### config.mk
export PLATFORM = ihp-sg13g2
export DESIGN_NAME = ncpu32k_regf_wb_arb_flat
export DESIGN_NICKNAME = d
export VERILOG_FILES = /design/src/rtl/ncpu32k_regf_wb_arb_pkg.sv /design/src/rtl/ncpu32k_regf_wb_arb_if.sv /design/src/rtl/ncpu32k_cell_rr_arb.sv /design/src/rtl/ncpu32k_regf_wb_arb.sv /design/src/flat_wrapper.sv
export SDC_FILE = /design/constraint.sdc
export NUM_CORES = 1
export LEC_CHECK = 0
export BUFFER_PORTS_ARGS = -buffer_cell sg13g2_buf_4
export CELL_PAD_IN_SITES_DETAIL_PLACEMENT = 0
export CELL_PAD_IN_SITES_GLOBAL_PLACEMENT = 2
export CORE_MARGIN = 25
export CORE_UTILIZATION = 34
export DETAILED_ROUTE_END_ITERATION = 6
export PLACE_DENSITY_LB_ADDON = 0.2
export SLEW_MARGIN = 0
export SYNTH_ARGS = -nofsm -noshare
export SYNTH_HDL_FRONTEND = slang
export SYNTH_SLANG_ARGS = --single-unit
export TNS_END_PERCENT = 20
### constraint.sdc
create_clock -name clk -period 1.34 [get_ports clk]
set_input_delay 0.134 -clock clk [delete_from_list [all_inputs] [get_ports clk]]
set_output_delay 0.134 -clock clk [all_outputs]
set_load 0.05 [all_outputs]
### src/rtl/ncpu32k_regf_wb_arb_pkg.sv
// ----------------------------------------------------------------------------
// ncpu32k_regf_wb_arb_pkg
//   Shared core configuration for the regfile writeback path: register address
//   width, data width, default requester count and small helpers used by the
//   arbiter and its round-robin cell.
// ----------------------------------------------------------------------------
package ncpu32k_regf_wb_arb_pkg;

  localparam int NCPU_REG_AW = 5;    // 32 architectural registers
  localparam int NCPU_DW     = 32;   // datapath width
  localparam int NREQ_DEF    = 3;    // default number of writeback requesters

  // Width of a round-robin pointer over n requesters (at least one bit).
  function automatic int ptr_w(input int n);
    return (n > 1) ? $clog2(n) : 1;
  endfunction

  // Next round-robin start position after requester idx was served.
  function automatic int rr_next(input int idx, input int n);
    return (idx + 1 >= n) ? 0 : idx + 1;
  endfunction

endpackage

### src/rtl/ncpu32k_regf_wb_arb_if.sv
// ----------------------------------------------------------------------------
// ncpu32k_regf_wb_arb_if
//   Writeback request bus between the execution units and the regfile
//   writeback arbiter. Slice i of wb_addr/wb_dat belongs to requester i.
//   master : requester side (drives valid/addr/dat, sees ready)
//   slave  : arbiter side   (sees valid/addr/dat, drives ready)
// ----------------------------------------------------------------------------
interface ncpu32k_regf_wb_arb_if
  import ncpu32k_regf_wb_arb_pkg::*;
#(
  parameter int NREQ = NREQ_DEF,
  parameter int AW   = NCPU_REG_AW,
  parameter int DW   = NCPU_DW
);
  logic [NREQ-1:0]    wb_valid;
  logic [NREQ-1:0]    wb_ready;
  logic [NREQ*AW-1:0] wb_addr;
  logic [NREQ*DW-1:0] wb_dat;

  modport master (output wb_valid, output wb_addr, output wb_dat, input  wb_ready);
  modport slave  (input  wb_valid, input  wb_addr, input  wb_dat, output wb_ready);
endinterface

### src/rtl/ncpu32k_cell_rr_arb.sv
// ----------------------------------------------------------------------------
// ncpu32k_cell_rr_arb
//   Purely combinational round-robin grant: picks the first valid requester
//   searching upward from ptr with wrap-around.
//   valid     : request vector
//   ptr       : search start index
//   grant     : one-hot grant (all-zero when nothing is valid)
//   grant_idx : binary index of the granted requester (0 when none)
//   grant_any : some requester was granted
// ----------------------------------------------------------------------------
module ncpu32k_cell_rr_arb
  import ncpu32k_regf_wb_arb_pkg::*;
#(
  parameter int N  = 3,
  parameter int PW = ptr_w(N)
) (
  input  logic [N-1:0]  valid,
  input  logic [PW-1:0] ptr,
  output logic [N-1:0]  grant,
  output logic [PW-1:0] grant_idx,
  output logic          grant_any
);

  logic [PW-1:0] sel;

  always_comb begin
    grant     = '0;
    grant_idx = '0;
    grant_any = 1'b0;
    sel       = '0;
    for (int k = 0; k < N; k++) begin
      sel = PW'((int'(ptr) + k) % N);
      if (!grant_any && valid[sel]) begin
        grant[sel] = 1'b1;
        grant_idx  = sel;
        grant_any  = 1'b1;
      end
    end
  end

endmodule

### src/rtl/ncpu32k_regf_wb_arb.sv
// ----------------------------------------------------------------------------
// ncpu32k_regf_wb_arb
//   Regfile writeback arbiter with register scoreboard.
//   clk, rst_n          : clock, synchronous active-low reset
//   wb (slave)          : NREQ writeback requesters, round-robin arbitrated
//   flush               : drop speculative state (busy bits, new accepts)
//   sb_set_valid/addr   : issue stage marks a destination register pending
//   sb_rs1/rs2_addr     : operand registers to check
//   sb_rs1/rs2/rd_busy  : pending status (bypass-masked against the write)
//   regf_we/din_addr/din: registered regfile write port, one cycle after accept
// ----------------------------------------------------------------------------
module ncpu32k_regf_wb_arb
  import ncpu32k_regf_wb_arb_pkg::*;
#(
  parameter int NREQ = NREQ_DEF,
  parameter int AW   = NCPU_REG_AW,
  parameter int DW   = NCPU_DW
) (
  input  logic                   clk,
  input  logic                   rst_n,
  ncpu32k_regf_wb_arb_if.slave   wb,
  input  logic                   flush,
  input  logic                   sb_set_valid,
  input  logic [AW-1:0]          sb_set_addr,
  input  logic [AW-1:0]          sb_rs1_addr,
  input  logic [AW-1:0]          sb_rs2_addr,
  output logic                   sb_rs1_busy,
  output logic                   sb_rs2_busy,
  output logic                   sb_rd_busy,
  output logic                   regf_we,
  output logic [AW-1:0]          regf_din_addr,
  output logic [DW-1:0]          regf_din
);

  localparam int PW   = ptr_w(NREQ);
  localparam int NREG = 1 << AW;

  logic [PW-1:0]   rr_ptr_q, rr_ptr_d;
  logic            regf_we_q, regf_we_d;
  logic [AW-1:0]   regf_din_addr_q, regf_din_addr_d;
  logic [DW-1:0]   regf_din_q, regf_din_d;
  logic [NREG-1:1] busy_q, busy_d;

  logic [NREQ-1:0] grant;
  logic [PW-1:0]   grant_idx;
  logic            grant_any;
  logic            accept;
  logic [AW-1:0]   win_addr;
  logic [DW-1:0]   win_dat;
  logic [NREG-1:0] busy_full;

  ncpu32k_cell_rr_arb #(.N(NREQ), .PW(PW)) u_rr_arb (
    .valid     (wb.wb_valid),
    .ptr       (rr_ptr_q),
    .grant     (grant),
    .grant_idx (grant_idx),
    .grant_any (grant_any)
  );

  // Nothing is accepted during reset or flush, so the pointer holds there too.
  assign accept      = grant_any & rst_n & ~flush;
  assign wb.wb_ready = accept ? grant : '0;
  assign win_addr    = wb.wb_addr[int'(grant_idx)*AW +: AW];
  assign win_dat     = wb.wb_dat[int'(grant_idx)*DW +: DW];

  always_comb begin
    rr_ptr_d        = rr_ptr_q;
    regf_we_d       = 1'b0;
    regf_din_addr_d = regf_din_addr_q;
    regf_din_d      = regf_din_q;
    if (accept) begin
      rr_ptr_d        = PW'(rr_next(int'(grant_idx), NREQ));
      // r0 writes are consumed but never reach the regfile.
      regf_we_d       = (win_addr != '0);
      regf_din_addr_d = win_addr;
      regf_din_d      = win_dat;
    end
  end

  // Clear on writeback first, then set, so a same-cycle set wins.
  always_comb begin
    busy_d = busy_q;
    for (int r = 1; r < NREG; r++) begin
      if (regf_we_q && regf_din_addr_q == AW'(r))
        busy_d[r] = 1'b0;
      if (sb_set_valid && sb_set_addr == AW'(r))
        busy_d[r] = 1'b1;
      if (flush)
        busy_d[r] = 1'b0;
    end
  end

  // Register 0 is never pending; the write being applied this cycle is
  // visible through the regfile bypass, so it masks its own busy bit.
  assign busy_full   = {busy_q, 1'b0};
  assign sb_rs1_busy = busy_full[sb_rs1_addr] & ~(regf_we_q && regf_din_addr_q == sb_rs1_addr);
  assign sb_rs2_busy = busy_full[sb_rs2_addr] & ~(regf_we_q && regf_din_addr_q == sb_rs2_addr);
  assign sb_rd_busy  = busy_full[sb_set_addr] & ~(regf_we_q && regf_din_addr_q == sb_set_addr);

  always_ff @(posedge clk) begin
    if (!rst_n) begin
      rr_ptr_q        <= '0;
      regf_we_q       <= 1'b0;
      regf_din_addr_q <= '0;
      regf_din_q      <= '0;
      busy_q          <= '0;
    end else begin
      rr_ptr_q        <= rr_ptr_d;
      regf_we_q       <= regf_we_d;
      regf_din_addr_q <= regf_din_addr_d;
      regf_din_q      <= regf_din_d;
      busy_q          <= busy_d;
    end
  end

  assign regf_we       = regf_we_q;
  assign regf_din_addr = regf_din_addr_q;
  assign regf_din      = regf_din_q;

endmodule

### src/flat_wrapper.sv
// flat-port wrapper written by rule: the top's interface ports become plain ports
module ncpu32k_regf_wb_arb_flat import ncpu32k_regf_wb_arb_pkg::*;
#(
  parameter int NREQ = NREQ_DEF,
  parameter int AW   = NCPU_REG_AW,
  parameter int DW   = NCPU_DW
)
  (clk, rst_n, flush, sb_set_valid, sb_set_addr, sb_rs1_addr, sb_rs2_addr, sb_rs1_busy, sb_rs2_busy, sb_rd_busy, regf_we, regf_din_addr, regf_din, wb_wb_valid, wb_wb_addr, wb_wb_dat, wb_wb_ready);
  ncpu32k_regf_wb_arb_if #(.NREQ(NREQ), .AW(AW), .DW(DW)) wb_i ();
  input  logic clk;
  input  logic rst_n;
  input  logic flush;
  input  logic sb_set_valid;
  input  logic [AW-1:0] sb_set_addr;
  input  logic [AW-1:0] sb_rs1_addr;
  input  logic [AW-1:0] sb_rs2_addr;
  output logic sb_rs1_busy;
  output logic sb_rs2_busy;
  output logic sb_rd_busy;
  output logic regf_we;
  output logic [AW-1:0] regf_din_addr;
  output logic [DW-1:0] regf_din;
  input wire logic [$bits(wb_i.wb_valid)-1:0] wb_wb_valid;
  input wire logic [$bits(wb_i.wb_addr)-1:0] wb_wb_addr;
  input wire logic [$bits(wb_i.wb_dat)-1:0] wb_wb_dat;
  output wire logic [$bits(wb_i.wb_ready)-1:0] wb_wb_ready;
  assign wb_i.wb_valid = wb_wb_valid;
  assign wb_i.wb_addr = wb_wb_addr;
  assign wb_i.wb_dat = wb_wb_dat;
  assign wb_wb_ready = wb_i.wb_ready;
  ncpu32k_regf_wb_arb #(.NREQ(NREQ), .AW(AW), .DW(DW)) u_core (.clk(clk), .rst_n(rst_n), .wb(wb_i), .flush(flush), .sb_set_valid(sb_set_valid), .sb_set_addr(sb_set_addr), .sb_rs1_addr(sb_rs1_addr), .sb_rs2_addr(sb_rs2_addr), .sb_rs1_busy(sb_rs1_busy), .sb_rs2_busy(sb_rs2_busy), .sb_rd_busy(sb_rd_busy), .regf_we(regf_we), .regf_din_addr(regf_din_addr), .regf_din(regf_din));
endmodule
### ihp-sg13g2_excerpts/config.mk
# Excerpt of ihp-sg13g2/config.mk
# The design's config.mk overrides what is set with ?=.
export DONT_USE_CELLS += \
sg13g2_lgcp_1 \
sg13g2_sighold \
sg13g2_slgcp_1 \
sg13g2_dfrbp_2
export IO_PLACER_V ?= Metal2
export IO_PLACER_H ?= Metal3
export CORE_MARGIN ?= 17.5
export PLACE_DENSITY ?= 0.65
export MIN_ROUTING_LAYER    ?= Metal2
export MAX_ROUTING_LAYER    ?= Metal5
### ihp-sg13g2_excerpts/tech.lef
# Excerpt of ihp-sg13g2/lef/sg13g2_tech.lef
LAYER Metal2
  TYPE ROUTING ;
  DIRECTION VERTICAL ;
  PITCH 0.48 ;
  WIDTH 0.20 ;
END Metal2
LAYER Metal3
  TYPE ROUTING ;
  DIRECTION HORIZONTAL ;
  PITCH 0.42 ;
  WIDTH 0.20 ;
END Metal3
LAYER Metal4
  TYPE ROUTING ;
  DIRECTION VERTICAL ;
  PITCH 0.48 ;
  WIDTH 0.20 ;
END Metal4
LAYER Metal5
  TYPE ROUTING ;
  DIRECTION HORIZONTAL ;
  PITCH 0.42 ;
  WIDTH 0.20 ;
END Metal5
# Excerpt of ihp-sg13g2/lef/sg13g2_stdcell.lef
SITE CoreSite
  CLASS CORE ;
  SIZE 0.48 BY 3.78 ;
END CoreSite
### ihp-sg13g2_excerpts/setRC.tcl
# Excerpt of ihp-sg13g2/setRC.tcl
# kohm/um and pF/um, for estimates until the routed wires are extracted.
set_layer_rc -layer Metal2 -resistance 2.53519E-03 -capacitance 1.69121E-04
set_layer_rc -layer Metal3 -resistance 1.54329E-03 -capacitance 1.82832E-04
set_layer_rc -layer Metal4 -resistance 6.31424E-04 -capacitance 1.66454E-04
set_layer_rc -layer Metal5 -resistance 6.84051E-04 -capacitance 8.57431E-05
set_wire_rc -signal -resistance 2.07259E-03 -capacitance 1.73072E-04
set_wire_rc -clock -resistance 2.48603E-03 -capacitance 1.44812E-04
### ihp-sg13g2_excerpts/cells.lib
/* An excerpt, not the whole library; the values are those that the flow read. It holds, for a
   selection of cell families, the type with the most total area after synthesis of the first run.
   It also covers part of the worst setup path after layout of the first run. Delay tables are given
   for some arcs of that path, cut to the rows and columns near its slews and loads. Where several
   tables fit an arc's edges, the slowest sets its delay; tables that set no delay on this path are
   left out. Other cells, attributes and tables are omitted. */
/* ihp-sg13g2/lib/sg13g2_stdcell_typ_1p20V_25C.lib */
library (sg13g2_stdcell_typ_1p20V_25C) {
  delay_model : table_lookup;
  capacitive_load_unit (1,pf);
  leakage_power_unit : "1pW";
  time_unit : "1ns";
  voltage_unit : "1V";
  input_threshold_pct_fall : 50;
  input_threshold_pct_rise : 50;
  nom_temperature : 25;
  nom_voltage : 1.2;
  output_threshold_pct_fall : 50;
  output_threshold_pct_rise : 50;
  slew_lower_threshold_pct_fall : 20;
  slew_lower_threshold_pct_rise : 20;
  slew_upper_threshold_pct_fall : 80;
  slew_upper_threshold_pct_rise : 80;
  operating_conditions (sg13g2_stdcell_typ_1p20V_25C) {
    process : 1;
    temperature : 25;
    voltage : 1.2;
  }
  lu_table_template (TIMING_DELAY_7x7ds1) {
    variable_1 : input_net_transition;
    variable_2 : total_output_net_capacitance;
  }
  cell (sg13g2_a22oi_1) {
    area : 10.8486;
    pin (Y) {
      direction : "output";
      function : "!((A1*A2)+(B1*B2))";
      timing () {
        related_pin : "A1";
        timing_sense : negative_unate;
        timing_type : combinational;
        when : "(A2 * B1)";
        cell_fall (TIMING_DELAY_7x7ds1) {
          index_1 ("0.0186, 0.0966, 0.174");
          index_2 ("0.001, 0.0234, 0.039");
          values ( \
            "0.0444888, 0.13967, 0.203851", \
            "0.0760862, 0.181709, 0.246306", \
            "0.0964667, 0.219119, 0.286968" \
          );
        }
      }
    }
    pin (A1) {
      direction : "input";
      capacitance : 0.00310361;
    }
    pin (A2) {
      direction : "input";
      capacitance : 0.00309569;
    }
    pin (B1) {
      direction : "input";
      capacitance : 0.00303787;
    }
    pin (B2) {
      direction : "input";
      capacitance : 0.00301539;
    }
  }
  cell (sg13g2_and2_1) {
    area : 9.072;
    pin (X) {
      direction : "output";
      function : "(A*B)";
      timing () {
        related_pin : "A";
        timing_sense : positive_unate;
        timing_type : combinational;
        cell_rise (TIMING_DELAY_7x7ds1) {
          index_1 ("0.0186, 0.0966");
          index_2 ("0.001, 0.0234");
          values ( \
            "0.0662975, 0.135082", \
            "0.0984872, 0.168245" \
          );
        }
      }
    }
    pin (A) {
      direction : "input";
      capacitance : 0.00254256;
    }
    pin (B) {
      direction : "input";
      capacitance : 0.00253612;
    }
  }
  cell (sg13g2_buf_8) {
    area : 23.5872;
    pin (X) {
      direction : "output";
      function : "A";
      timing () {
        related_pin : "A";
        timing_sense : positive_unate;
        timing_type : combinational;
        cell_rise (TIMING_DELAY_7x7ds1) {
          index_1 ("0.0186, 0.0966");
          index_2 ("0.001, 0.1872");
          values ( \
            "0.0558704, 0.128711", \
            "0.0936785, 0.167695" \
          );
        }
      }
    }
    pin (A) {
      direction : "input";
      capacitance : 0.00856578;
    }
  }
  cell (sg13g2_dfrbpq_1) {
    area : 48.9888;
    cell_leakage_power : 510.516;
    pin (Q) {
      direction : "output";
      function : "IQ";
    }
    pin (CLK) {
      direction : "input";
      capacitance : 0.00276968;
    }
    pin (D) {
      direction : "input";
      capacitance : 0.00141962;
    }
    pin (RESET_B) {
      direction : "input";
      capacitance : 0.00508666;
    }
    ff (IQ,IQN) {
      clear : "RESET_B'";
      clocked_on : "CLK";
      next_state : "D";
    }
  }
  cell (sg13g2_dfrbpq_2) {
    area : 50.8032;
    pin (Q) {
      direction : "output";
      function : "IQ";
      timing () {
        related_pin : "CLK";
        timing_sense : non_unate;
        timing_type : rising_edge;
        cell_rise (TIMING_DELAY_7x7ds1) {
          index_1 ("0.0186, 0.0966, 0.174");
          index_2 ("0.001, 0.0468");
          values ( \
            "0.167479, 0.239245", \
            "0.205028, 0.276785", \
            "0.230715, 0.302456" \
          );
        }
      }
    }
    pin (CLK) {
      direction : "input";
      capacitance : 0.00277906;
    }
    pin (D) {
      direction : "input";
      capacitance : 0.00142328;
    }
    pin (RESET_B) {
      direction : "input";
      capacitance : 0.00513072;
    }
    ff (IQ,IQN) {
      clear : "RESET_B'";
      clocked_on : "CLK";
      next_state : "D";
    }
  }
  cell (sg13g2_mux2_1) {
    area : 18.144;
    pin (X) {
      direction : "output";
      function : "(!S*A0)+(S*A1)";
      timing () {
        related_pin : "A0";
        timing_sense : positive_unate;
        timing_type : combinational;
        cell_rise (TIMING_DELAY_7x7ds1) {
          index_1 ("0.0186, 0.0966");
          index_2 ("0.001, 0.0234");
          values ( \
            "0.0777625, 0.147273", \
            "0.112718, 0.182556" \
          );
        }
      }
    }
    pin (A0) {
      direction : "input";
      capacitance : 0.00278055;
    }
    pin (A1) {
      direction : "input";
      capacitance : 0.00288461;
    }
    pin (S) {
      direction : "input";
      capacitance : 0.00505031;
    }
  }
  cell (sg13g2_mux4_1) {
    area : 38.1024;
    cell_leakage_power : 464.975;
    pin (X) {
      direction : "output";
      function : "(A0*(!S0*!S1))+(A1*(S0*!S1))+(A2*(!S0*S1))+(A3*(S0*S1))";
    }
    pin (A0) {
      direction : "input";
      capacitance : 0.0027824;
    }
    pin (A1) {
      direction : "input";
      capacitance : 0.00275974;
    }
    pin (A2) {
      direction : "input";
      capacitance : 0.00278105;
    }
    pin (A3) {
      direction : "input";
      capacitance : 0.00284281;
    }
    pin (S0) {
      direction : "input";
      capacitance : 0.00824878;
    }
    pin (S1) {
      direction : "input";
      capacitance : 0.00501805;
    }
  }
  cell (sg13g2_nand3_1) {
    area : 9.072;
    cell_leakage_power : 87.1848;
    pin (Y) {
      direction : "output";
      function : "!(A*B*C)";
    }
    pin (A) {
      direction : "input";
      capacitance : 0.00287977;
    }
    pin (B) {
      direction : "input";
      capacitance : 0.00300949;
    }
    pin (C) {
      direction : "input";
      capacitance : 0.00297917;
    }
  }
  cell (sg13g2_nor2_1) {
    area : 7.2576;
    cell_leakage_power : 82.9235;
    pin (Y) {
      direction : "output";
      function : "!(A+B)";
    }
    pin (A) {
      direction : "input";
      capacitance : 0.00304068;
    }
    pin (B) {
      direction : "input";
      capacitance : 0.00291906;
    }
  }
  cell (sg13g2_o21ai_1) {
    area : 9.072;
    pin (Y) {
      direction : "output";
      function : "!((A1+A2)*B1)";
      timing () {
        related_pin : "A2";
        timing_sense : negative_unate;
        timing_type : combinational;
        cell_rise (TIMING_DELAY_7x7ds1) {
          index_1 ("0.0186, 0.0966, 0.174");
          index_2 ("0.001, 0.0234, 0.039");
          values ( \
            "0.0584838, 0.216364, 0.323736", \
            "0.0878974, 0.251992, 0.359716", \
            "0.108542, 0.286795, 0.394957" \
          );
        }
      }
    }
    pin (A1) {
      direction : "input";
      capacitance : 0.00337155;
    }
    pin (A2) {
      direction : "input";
      capacitance : 0.0033406;
    }
    pin (B1) {
      direction : "input";
      capacitance : 0.00320963;
    }
  }
}
## Word level (Yosys, flattened, before mapping)

Cells that the tools add are included.

| operators by class | value |
|---|---|
| $add $sub $neg | 3 |
| multipliers | 1 |
| div/mod/pow operators | 3 |
| $lt $le $gt $ge | 10 |
| equality and inequality tests | 65 |
| shift-type cells | 2 |
| multiplexer cells | 91 |
| bitwise operators | 12 |
| reductions and logical operators | 106 |

Operators by type and width:

| kind | number |
|---|---|
| $eq 5x5->1 const B | 32 |
| $shiftx 96x8->32 | 1 |
| $eq 5x4->1 const B | 16 |
| $mux 1 | 74 |
| $logic_and 1x1->1 | 70 |
| $mod 32x3->32 const B | 2 |
| $reduce_bool 2->1 | 31 |
| $eq 5x3->1 const B | 8 |
| $mod 3x3->32 const B | 1 |
| $shiftx 15x32->5 | 1 |
| $eq 5x2->1 const B | 4 |
| $lt 5x6->1 const B | 3 |
| $bmux 1 s5 | 3 |
| $eq 5x5->1 | 3 |
| $mux 3 | 4 |
| $eq 5x1->1 const B | 2 |
| $lt 2x3->1 const B | 3 |
| $mux 2 | 4 |
| $add 2x1->3 const B | 2 |
| $bmux 1 s2 | 3 |
| $demux 1 s2 | 3 |
| $ge 2x1->1 const B | 3 |
| $or 3x3->3 | 2 |
| $and 1x1->1 | 5 |
| 8 further kinds | 13 |

| storage, ports and cells | value |
|---|---|
| flip-flop bits (word level) | 71 |
| input port bits | 133 |
| output and inout port bits | 44 |
| logic and storage cells | 328 |

## Longest topological paths before layout

Gate-level depths: netlist of the first run.

| logic depth | value |
|---|---|
| depth after elaboration | 13 |
| depth in mapped cells | 9 |
| depth with buffers taken out | 6 |

## Modules after synthesis

A second synthesis of the first run with hierarchy kept.

| second synthesis, totals | value |
|---|---|
| cell total of the unflattened synthesis | 533 |
| area, all modules | 8912.0 sq um |

By module, submodules not included:

| module | times used | cells an instance | area an instance (sq um) | seq. area each (sq um) |
|---|---|---|---|---|
| ncpu32k_regf_wb_arb | 1 | 518 | 8781.4 | 3478.2 |
| ncpu32k_cell_rr_arb | 1 | 15 | 130.6 | 0.0 |

## Worst setup path before layout of the first run

No wires, ideal clock.

| timing | value |
|---|---|
| path type | flip-flop to output port |
| start point | reg u_core.regf_din_addr_q[0], in the netlist u_core.regf_din_addr[0] |
| end point | out sb_rd_busy |
| arrival time | 1.408 ns |
| data required time | 1.206 ns |
| path slack | -0.202 ns |
| cell stages (with the launch flop) | 6 |
| path buffers | 1 |
| cell sequence | dfrbpq_1 buf_2 xor2_1 nor4_1 and3_1 nor4_1 |

| between the ends | value |
|---|---|
| word-level cells in the longest chain between the ends | 4 |

Ends and longest elaborated chain:

| what | RTL line | RTL |
|---|---|---|
| from (decl) | ncpu32k_regf_wb_arb.sv:40 | `logic [AW-1:0] regf_din_addr_q, regf_din_addr_d;` |
| from (signal assigned) | ncpu32k_regf_wb_arb.sv:110 | `regf_din_addr_q <= regf_din_addr_d;` |
| $eq 5x5->1 | ncpu32k_regf_wb_arb.sv:98 | `assign sb_rd_busy = busy_full[sb_set_addr] & ~(regf_we_q && regf_din_addr_q == sb_set_addr);` |
| $logic_and 1x1->1 | ncpu32k_regf_wb_arb.sv:98 |  |
| $not 1->1 | ncpu32k_regf_wb_arb.sv:98 |  |
| $and 1x1->1 | ncpu32k_regf_wb_arb.sv:98 |  |
| to (decl) | flat_wrapper.sv:19 | `output logic sb_rd_busy;` |

No other way between the ends.

## Worst setup path in the final report of the first run

| timing | value |
|---|---|
| start point | reg u_core.busy_q[1] (netlist bit) |
| end point | out sb_rs1_busy |

| between the ends | value |
|---|---|
| word-level cells in the longest chain between the ends | 3 |

Ends and longest elaborated chain:

| what | RTL line | RTL |
|---|---|---|
| from (decl) | ncpu32k_regf_wb_arb.sv:42 | `logic [NREG-1:1] busy_q, busy_d;` |
| from (signal assigned) | ncpu32k_regf_wb_arb.sv:112 | `busy_q <= busy_d;` |
| $bmux 1 s5 | ncpu32k_regf_wb_arb.sv:96 | `assign sb_rs1_busy = busy_full[sb_rs1_addr] & ~(regf_we_q && regf_din_addr_q == sb_rs1_addr);` |
| $mux 1 (not written as such) | ncpu32k_regf_wb_arb.sv:96 |  |
| $and 1x1->1 | ncpu32k_regf_wb_arb.sv:96 |  |
| to (decl) | flat_wrapper.sv:17 | `output logic sb_rs1_busy;` |

No other way between the ends. The select of a mux whose other input is x is not followed.

## Use of the excerpt's cells after synthesis of the first run

Instances and area:

| library cell | number | area (sq um) |
|---|---|---|
| dfrbpq_1 | 71 | 3478.2 |
| mux4_1 | 24 | 914.5 |
| nor2_1 | 95 | 689.5 |
| nand3_1 | 44 | 399.2 |
| buf_8 | 14 | 330.2 |
| a22oi_1 | 25 | 271.2 |
| mux2_1 | 11 | 199.6 |
| o21ai_1 | 21 | 190.5 |
| and2_1 | 7 | 63.5 |
| other types (26) | 279 | 3153.4 |
| total | 591 | 9689.8 |

## Slew, load and delay along the final worst setup path of the first run

With extracted wires. A load is pins plus wire; the timer also models wire resistance, so a delay can differ from the table's value at that load.

| start of the path | value |
|---|---|
| path type | flip-flop to output port |
| launch clock arrival | 0.2888 ns |

Arcs:

| library cell | timing arc | transitions | input wire delay (ns) | input transition (ns) | fanout | load capacitance (pF) | arc delay (ns) | output arrival (ns) |
|---|---|---|---|---|---|---|---|---|
| dfrbpq_2 | CLK -> Q | rise -> rise | 0.0000 | 0.0286 | 4 | 0.0216 | 0.2044 | 0.4932 |
| mux2_1 | A0 -> X | rise -> rise | 0.0004 | 0.0558 | 1 | 0.0042 | 0.1042 | 0.5978 |
| a22oi_1 | A1 -> Y | rise -> fall | 0.0000 | 0.0366 | 1 | 0.0048 | 0.0686 | 0.6664 |
| o21ai_1 | A2 -> Y | fall -> rise | 0.0000 | 0.0651 | 1 | 0.0133 | 0.1649 | 0.8314 |
| mux4_1 | A0 -> X | rise -> rise | 0.0003 | 0.1636 | 1 | 0.0027 | 0.2005 | 1.0322 |
| and2_1 | A -> X | rise -> rise | 0.0000 | 0.0344 | 1 | 0.0096 | 0.0993 | 1.1315 |
| buf_8 | A -> X | rise -> rise | 0.0001 | 0.0508 | 1 | 0.0531 | 0.0916 | 1.2232 |

| at the end point | value |
|---|---|
| arrival time | 1.2240 ns |
| data required time | 1.2060 ns |
| path slack | -0.0180 ns |

==> results.toml, run 1 <==
[clock_tree]
htreeDepth = 4
clk_path_buf_depth = 2
numCtsBuffers = 17
clock_latency_ns = 0.29
path_clk_slew_ns = 0.03
hold_buffers = 0
cts_tree = "done"
cts_sinks = 71
cts-root-buf = "buf_8"

[sta]
slew-limit-headroom_pct = 83.64
period_needed_ns = 1.358
maxSlewViolCount = 0
max_freq_mhz = 736.4
tightest_slew_ns = 0.4103
drv_fanout = 1
finalCritPeriodShare_pct = 101.3
worst_slack_ns = -0.01802
hold_viol = 0
fin_setup_tns_ns = -0.03143
skew_ns = 0.008514
setup_violations = 2
whs_ns = 0.02120
rsz0062_at_grt = "yes"

[synth]
syn-cell-area_um2 = 9691
synth.avg_cell_area_um2 = 16.40
synth-seq-area-share_pct = 35.90
synthCells = 591
synth-seq-cells = 71
ys_warn_count = 1
synth_cell_types = 35

[worst_hold_path]
hp-class = "input pin to flip-flop"

[cells_and_area]
drive_above_1_share_pct = 37.06
multi_input_area_um2 = 5343
diodes = 0
final_area_um2 = 13720
regArea_um2 = 3527
layout.nets = 1011
fill_cells = 1653
syn2layout_area_growth_pct = 41.57

[placement]
place_ws_ns = -0.1438
place_area_um2 = 12660
hpwl_um = 23150
gp_congestion = 0.5792
numPortBuffers = 176

[grt]
grt_max_degree = 17
grt_busiest_layer = "Metal2"
grt_pass1_vias = 5529
metal4_usage_pct = 0
antenna_found_initial = 0
use_metal3_pct = 12.39
grt_use_total_pct = 7.677
grt_pass1_wl_um = 40930
gr-usage-metal2_pct = 19.01
grt_overflow = 0

[floorplan]
fp-row-count = 44
boundaryPins = 177
taps = 0
die_h_um = 218.8
initial_core_util_pct = 34.68
die-area_um2 = 47880
coreArea_um2 = 27940
die-width_um = 218.8

[run_status]
status = "finished, violations left"
violations = "fanout limit, setup timing"

[worst_setup_path]
critPathKind = "flip-flop to output pin"
cp_num_buf_inv = 1
critPathTopFamily = "multiplexers"
max_stage_delay_ns = 0.20
cp_max_fo = 4
worst_setup_path_start_kind = "flip-flop"
worstPathArrival_ns = 1.22
end_kind = "output pin"
worstPathCellList = "mux2_1 > a22oi_1 > o21ai_1 > mux4_1 > and2_1 > buf_8"
critPathSlowestCell = "dfrbpq_2"
required_ns = 1.21

[route]
dr_total_vias = 4958
drt-wirelength-per-cell_um = 30.80
wl_um = 27250
firstDrtPassIters = 4
viasPerCell = 5.602
route.detailed.drc = 0
antenna_left = 0
drtIter0Drc = 243

[power]
ir_drop_mv = 22.14
power_density_nw_per_um2 = 503.7
power.leakage_nw = 989.9

[flow_run]
drv_cap = 0
[where the power goes]
part	switching, mW	internal (mW)
combinational	0.636	0.626
clock	0.752	1.80
sequential	0.0710	3.02
total	1.46	5.45
[registers in the layout, summed over array words and instances, names as in the netlist]
name	cells
u_core.busy_q	31
u_core.regf_we	1
u_core.regf_din	32
u_core.rr_ptr_q	2
u_core.regf_din_addr	5
[path summary, 6_finish.rpt]
| kind | start | end | slack, ns | cells after the start |
|---|---|---|---|---|
| worst max-delay path | u_core.busy_q[1] | sb_rs1_busy | -0.02 | 6 |
| worst min-delay path | rst_n | u_core.rr_ptr_q[1] | 0.02 | 2 |
| worst max register to register | u_core.rr_ptr_q[1] | u_core.regf_we | 0.08 | 7 |
| worst min register to register | u_core.regf_din[27] | u_core.regf_din[27] | 0.29 | 2 |
[through the flow]
stage / power, mW / util [%] / cells
after global routing: 7.159 / 49.10 / 885
after CTS: 6.951 / 48.66 / 880
after floorplan: 3.854 / - / 661
after global placement: 4.334 / 45.27 / 849
final: 6.910 / 49.10 / 885
after detailed placement: 4.348 / 45.30 / 850
[layout make-up]
class | count | area share, %
multi-input combinational | 452 | 38.95
timing repair buffer | 249 | 25.13
inverter | 16 | 0.6348
tie | 71 | 3.756
clock buffer | 17 | 5.462
clock inverter | 9 | 0.3571
sequential | 71 | 25.71
[synth_stat cells]
cell / number / area [µm²]
nand2b_1: 42 / 381.0
a21oi_1: 17 / 154.2
a221oi_1: 4 / 58.06
nor3_1: 9 / 81.65
and3_1: 4 / 50.80
buf_8: 14 / 330.2
o21ai_1: 21 / 190.5
buf_16: 3 / 136.1
nand3b_1: 1 / 12.70
nor4_2: 30 / 653.2
nor2b_1: 13 / 117.9
nor2_1: 95 / 689.5
or2_1: 1 / 9.072
xnor2_1: 3 / 43.55
dfrbpq_1: 71 / 3478
buf_4: 10 / 145.2
xor2_1: 12 / 174.2
mux2_1: 11 / 199.6
nand4_1: 1 / 10.89
nand2_1: 42 / 304.8
tiehi: 1 / 7.258
a22oi_1: 25 / 271.2
nor2b_2: 3 / 38.10
buf_1: 9 / 65.32
inv_1: 16 / 87.09
buf_2: 14 / 127.0
mux4_1: 24 / 914.5
nand2b_2: 1 / 14.52
nand2_2: 1 / 10.89
nand3_1: 44 / 399.2
nor2_2: 30 / 326.6
a21o_1: 5 / 63.50
and2_1: 7 / 63.50
nor4_1: 6 / 65.32
dlygate4sd2_1: 1 / 14.52
[cell usage in the layout, fill, tap and decap left out, drive strengths merged]
| master | instances |
|---|---|
| tiehi | 71 |
| nor4 | 36 |
| a22oi | 25 |
| xor2 | 12 |
| nand4 | 1 |
| inv | 25 |
| nand2 | 43 |
| mux4 | 24 |
| o21ai | 21 |
| nor2 | 125 |
| nand2b | 43 |
| mux2 | 11 |
| nor2b | 16 |
| and2 | 7 |
| xnor2 | 3 |
| dfrbpq | 71 |
| a21oi | 17 |
| a221oi | 4 |
| nor3 | 9 |
| or2 | 1 |
| a21o | 5 |
| and3 | 4 |
| nand3b | 1 |
| buf | 266 |
| nand3 | 44 |
[per-layer routing]
metal	up-vias	wire length, µm	part of all wire (%)
Metal5	-	0	0
Metal4	0	617	2.3
Metal3	99	12080	44
Metal2	2212	14560	53
Metal1	2647	-	-
[timing repair]
action                     in CTS  in global routing
setup buffers                   4                  5
resized for setup              31                 21
pin swaps                       7                 11
setup endpoints to repair      13                 23
[cell families (layout without fill, tap and decap cells)]
| kind of cell | Yosys count | in the layout | share of synthesized area [%] |
|---|---|---|---|
| xor gates and xnor gates | 15 | 15 | 2.247 |
| muxes | 35 | 35 | 11.50 |
| DFF | 71 | 71 | 35.90 |
| and+or+nand+nor | 330 | 330 | 33.33 |
| buffers and inverters | 67 | 291 | 9.344 |
| other | 1 | 71 | 0.07490 |
| AOI/OAI and AO/OA | 72 | 72 | 7.611 |
(Power assumes the default switching activity.)
==> run 2, diff against run 1 <==
--- a/config.mk
+++ b/config.mk
@@ -11,7 +11,7 @@
 export CORE_MARGIN = 25
 export CORE_UTILIZATION = 34
 export DETAILED_ROUTE_END_ITERATION = 6
-export PLACE_DENSITY_LB_ADDON = 0.2
+export PLACE_DENSITY_LB_ADDON = 0.05
 export SLEW_MARGIN = 0
 export SYNTH_ARGS = -nofsm -noshare
 export SYNTH_HDL_FRONTEND = slang
==> run 2 against run 1 <==
Against the previous run:
- maximum frequency decreased by 3.8%
- clock power barely moved
- clock skew shrank 0.0033 ns
- sequential cell count stayed put
- final cell count decreased by 1.0%
- sequential share of layout area increased by 0.34 points
- the flow still finishes with violations (fanout limit, setup timing)
- non-clock buffer count decreased by 9
- via count up 0.95%
- hold slack improved by 0.017 ns
- highest routed layer unchanged
- sequential power hardly changed
==> results.toml, run 2 (synthesized netlist as in run 1, its figures left out) <==
[placement]
numPortBuffers = 176
place_ws_ns = 0.07146
gp_congestion = 0.5812
place_area_um2 = 12610
hpwl_um = 23760

[run_status]
status = "finished, violations left"
violations = "fanout limit, setup timing"

[sta]
worst_slack_ns = -0.07164
rsz0062_at_grt = "yes"
skew_ns = 0.005248
maxSlewViolCount = 0
whs_ns = 0.03770
hold_viol = 0
max_freq_mhz = 708.4
tightest_slew_ns = 0.3465
setup_violations = 3
period_needed_ns = 1.412
drv_fanout = 1
slew-limit-headroom_pct = 86.18
finalCritPeriodShare_pct = 105.3

[grt]
grt_overflow = 0
grt_pass1_wl_um = 40830
grt_pass1_vias = 5459
grt_use_total_pct = 7.741
antenna_found_initial = 0
grt_max_degree = 17

[route]
route.detailed.drc = 0
wl_metal4_um = 433
dr.max_layer_used = "Metal4"
drt-wirelength-per-cell_um = 31.92
antenna_left = 0
dr_total_vias = 5005
firstDrtPassIters = 4
wl_metal2_um = 15290
viasPerCell = 5.713
wl_um = 27970
drtIter0Drc = 212
metal3_length_um = 12240

[power]
switching_share_pct = 21.30
share_comb_of_total_power_pct = 17.8
p_int_mw = 5.428
finalPower_mw = 6.899
power_density_nw_per_um2 = 510.0
seq_power_share_pct = 44.8
power.leakage_nw = 993.3
p_clk_share_pct = 37.3
ir_drop_mv = 15.63
p_sw_mw = 1.470

[clock_tree]
cts_sinks = 71
cts_tree = "done"
clk_path_buf_depth = 2
clock_latency_ns = 0.29
cts-root-buf = "buf_8"
path_clk_slew_ns = 0.03
htreeDepth = 4
numCtsBuffers = 17

[worst_setup_path]
worstPathArrival_ns = 1.28
required_ns = 1.21
critPathKind = "flip-flop to output pin"
r2r.worst_path.cells = 8
worst_setup_path_start_kind = "flip-flop"
reg2reg_slack_ns = 0.10
end_kind = "output pin"
rr_startpoint = "u_core.rr_ptr_q[1]"
cp_max_fo = 2
r2r-end = "u_core.regf_din[18]"

[floorplan]
die-width_um = 218.8
initial_core_util_pct = 34.68
die_h_um = 218.8
coreArea_um2 = 27940
taps = 0
die-area_um2 = 47880
boundaryPins = 177
fp-row-count = 44

[cells_and_area]
drive_above_1_share_pct = 35.62
diodes = 0
layout_commonest_cell = "buf_4"
final_util_pct = 48.41
syn2layout_area_growth_pct = 39.58
final_area_um2 = 13530
final_cell_mix = "176 x buf_4, 93 x nor2_1, 71 x tiehi, 46 x dfrbpq_1, 44 x nand3_1"
fill_cells = 1684
layout.nets = 1002
largest_register_ffs = 32

[worst_hold_path]
hold_depth = 3
hp-class = "input pin to flip-flop"
min_from = "rst_n"
holdPathEnd = "u_core.regf_din[13]"

[flow_run]
drv_cap = 0
[run 2: cell count changes in the layout (fill, tap and decap cells not counted), sizes merged]
cell  before  now
buf      266  257
[run 2: stage by stage]
step           cells  setup TNS [ns]
2_1_floorplan    661               0
6_report         876         -0.1102
3_3_place_gp     848               0
3_5_place_dp     848               0
5_1_grt          876         -0.3986
4_1_cts          876         -0.2734
[run 2: worst max-delay path by stage]
stage / from / endpoint / slack [ns] / depth (start not counted)
after floorplan: rst_n / u_core.rr_ptr_q[1] / 0.08 / 9
after global placement: wb_wb_valid[0] / u_core.regf_din[1] / 0.11 / 9
after detailed placement: u_core.rr_ptr_q[1] / u_core.regf_din[18] / 0.07 / 8
after CTS: u_core.busy_q[6] / sb_rs2_busy / -0.1 / 6
after global routing: u_core.busy_q[6] / sb_rs2_busy / -0.14 / 6
final: u_core.busy_q[6] / sb_rs2_busy / -0.07 / 6
[run 2: repair_timing]
| action | 4_1_cts | 5_1_grt |
|---|---|---|
| hold endpoints to repair | 0 | 0 |
| resized for setup | 19 | 16 |
| endpoints found under the setup margin | 5 | 14 |
| pin swaps | 2 | 2 |
| hold buffers | 0 | 0 |
| setup buffers | 2 | 0 |
[run 2: power groups by stage]
stage	sequential, mW	combinational, mW	clock (mW)
after global routing	3.10	1.32	2.70
final	3.09	1.23	2.57
after CTS	3.09	1.24	2.62
after floorplan	3.25	0.608	0
after global placement	3.11	1.22	0
after detailed placement	3.11	1.23	0
[run 2: metal layers]
metal	track usage, %	vias to the layer above
Metal5	0	-
Metal4	0.1193	0
Metal3	12.17	70
Metal2	19.46	2295
Metal1	-	2640
[run 2: worst max-delay path, stage by stage, from the launching register on]
cell and delay (ns):
dfrbpq_2 0.19, mux2_1 0.09, a22oi_1 0.07, o21ai_1 0.21, mux4_1 0.22, and2_1 0.10, buf_8 0.09
[run 2: layout make-up]
class | count | area (µm²) | area share, %
clock buffer | 17 | 749.3 | 5.540
clock inverter | 9 | 48.99 | 0.3622
inverter | 16 | 87.09 | 0.6439
multi-input combinational | 452 | 5320 | 39.33
sequential | 71 | 3524 | 26.05
tie | 71 | 515.3 | 3.810
timing repair buffer | 240 | 3282 | 24.27
==> run 3, diff against run 2 <==
--- a/config.mk
+++ b/config.mk
@@ -12,6 +12,7 @@
 export CORE_UTILIZATION = 34
 export DETAILED_ROUTE_END_ITERATION = 6
 export PLACE_DENSITY_LB_ADDON = 0.05
+export REMOVE_ABC_BUFFERS = 1
 export SLEW_MARGIN = 0
 export SYNTH_ARGS = -nofsm -noshare
 export SYNTH_HDL_FRONTEND = slang
==> run 3 against run 2 <==
Against the previous run:
- the flow still finishes with violations (fanout limit, setup timing)
- sequential power about the same
- combinational power about the same
- register-to-register slack gained 0.04 ns
- hold slack improved by 0.045 ns
- maximum frequency is 3.4% higher
==> results.toml, run 3 (synthesized netlist as in run 1, its figures left out) <==
[run_status]
status = "finished, violations left"
violations = "fanout limit, setup timing"

[cells_and_area]
drive_above_1_share_pct = 36.45
final_area_um2 = 13630
layout.nets = 1015
layout_commonest_cell = "buf_4"
largest_register_ffs = 32
multi_input_area_um2 = 5336
regArea_um2 = 3542
layout.cells.non_filler = 889
syn2layout_area_growth_pct = 40.65
fill_cells = 1663
diodes = 0
final_cell_mix = "177 x buf_4, 93 x nor2_1, 71 x tiehi, 53 x buf_1, 44 x nand3_1"

[route]
wl_um = 28140
firstDrtPassIters = 4
antenna_left = 0
route.detailed.drc = 0
dr_total_vias = 5107
drt-wirelength-per-cell_um = 31.65
drtIter0Drc = 261
viasPerCell = 5.745

[worst_setup_path]
cpMostUsedCell = "mux4_1"
worst_setup_path_start_kind = "flip-flop"
critPathSlowestCell = "dfrbpq_2"
critPathTopFamily = "multiplexers"
end_kind = "output pin"
required_ns = 1.21
worstPathArrival_ns = 1.23
cp_num_buf_inv = 1
timing.critical_path.from = "u_core.busy_q[21]"
cp_max_fo = 4
reg2reg_slack_ns = 0.14
rr_startpoint = "u_core.rr_ptr_q[1]"
r2r.worst_path.cells = 9
critPathKind = "flip-flop to output pin"
cp_num_cells = 5
max_stage_delay_ns = 0.20
worstPathCellList = "mux4_1 > mux2_2 > mux4_1 > and2_1 > buf_8"
crit_end = "sb_rs2_busy"
r2r-end = "u_core.regf_din[31]"

[sta]
slew-limit-headroom_pct = 87.76
setup_violations = 3
drv_fanout = 1
skew_ns = 0.004397
rsz0062_at_grt = "yes"
tightest_slew_ns = 0.3070
maxSlewViolCount = 0
max_freq_mhz = 732.4
worst_slack_ns = -0.02538
hold_viol = 0
period_needed_ns = 1.365
finalCritPeriodShare_pct = 101.9
whs_ns = 0.08290

[placement]
numPortBuffers = 176
dp.cells = 857
place_area_um2 = 12620
place_ws_ns = 0.01941
hpwl_um = 23930
gp_congestion = 0.5873

[clock_tree]
cts_sinks = 71
numCtsBuffers = 17
cts-root-buf = "buf_8"
clk_path_buf_depth = 2
htreeDepth = 4
clock_latency_ns = 0.29
hold_buffers = 0
path_clk_slew_ns = 0.03
cts_tree = "done"

[power]
power_density_nw_per_um2 = 506.4
ir_drop_mv = 6.937
power.leakage_nw = 989.4

[grt]
grt_pass1_vias = 5629
grt_overflow = 0
grt_max_degree = 17
grt_pass1_wl_um = 41360
grt_use_total_pct = 7.881
antenna_found_initial = 0

[flow_run]
drv_cap = 0

[floorplan]
die-area_um2 = 47880
boundaryPins = 177
die_h_um = 218.8
coreArea_um2 = 27940
fp-row-count = 44
initial_core_util_pct = 34.68
die-width_um = 218.8
taps = 0

[worst_hold_path]
hp-class = "input pin to flip-flop"
run 3: cell count changes in the layout (fill, tap and decap cells not counted), sizes merged:
| cell | change |
|---|---|
| buf | +13 |
run 3: through the flow:
stage / util, % / power (mW) / setup TNS, ns
after floorplan: - / 3.700 / -28.28
after global placement: 45.18 / 4.332 / 0
after detailed placement: 45.18 / 4.336 / 0
after CTS: 48.42 / 6.945 / -0.1362
after global routing: 48.78 / 7.134 / -0.3363
final: 48.78 / 6.902 / -0.05998
run 3: worst min-delay path by stage:
stage / start / endpoint / cells past startpoint
global route: wb_wb_dat[18] / u_core.regf_din[18] / 4
global placement: u_core.regf_din[4] / u_core.regf_din[4] / 2
detailed placement: u_core.regf_din[1] / u_core.regf_din[1] / 2
CTS: wb_wb_dat[7] / u_core.regf_din[7] / 4
finish: rst_n / u_core.regf_din[30] / 3
floorplan: rst_n / u_core.rr_ptr_q[1] / 1
run 3: area by class of cell:
type / instances / area share (%)
multi-input cells: 452 / 39.15
flip-flops and latches: 71 / 25.99
repair buffers: 253 / 24.59
clock buffers: 17 / 5.498
tie cells: 71 / 3.781
inverters: 16 / 0.6390
clock inverters: 9 / 0.3594
run 3: routing by layer:
metal,GRT usage [%],vias to the layer above,wire length [µm]
Metal4,0.1652,0,603
Metal5,0,-,0
Metal2,18.76,2383,14300
Metal1,-,2654,-
Metal3,13.17,70,13230
run 3: report_power, final:
group          total (mW)  internal (mW)  switching [mW]
Clock                2.57           1.80           0.766
Sequential           3.09           3.02          0.0637
Combinational        1.25          0.605           0.640
run 3: worst register-to-register path, stage by stage, from the launching register on:
cell	delay, ns
dfrbpq_2	0.20
nand2b_2	0.11
buf_1	0.09
nand3_1	0.06
and2_2	0.16
buf_8	0.11
buf_1	0.10
nor2_2	0.04
nor4_2	0.12
nand2b_1	0.09
run 3: timing repair:
item,CTS,global route
setup buffers,1,5
pin swaps,2,6
cloned,0,0
resized for setup,36,16
hold endpoints to repair,0,0
endpoints found under the setup margin,5,7
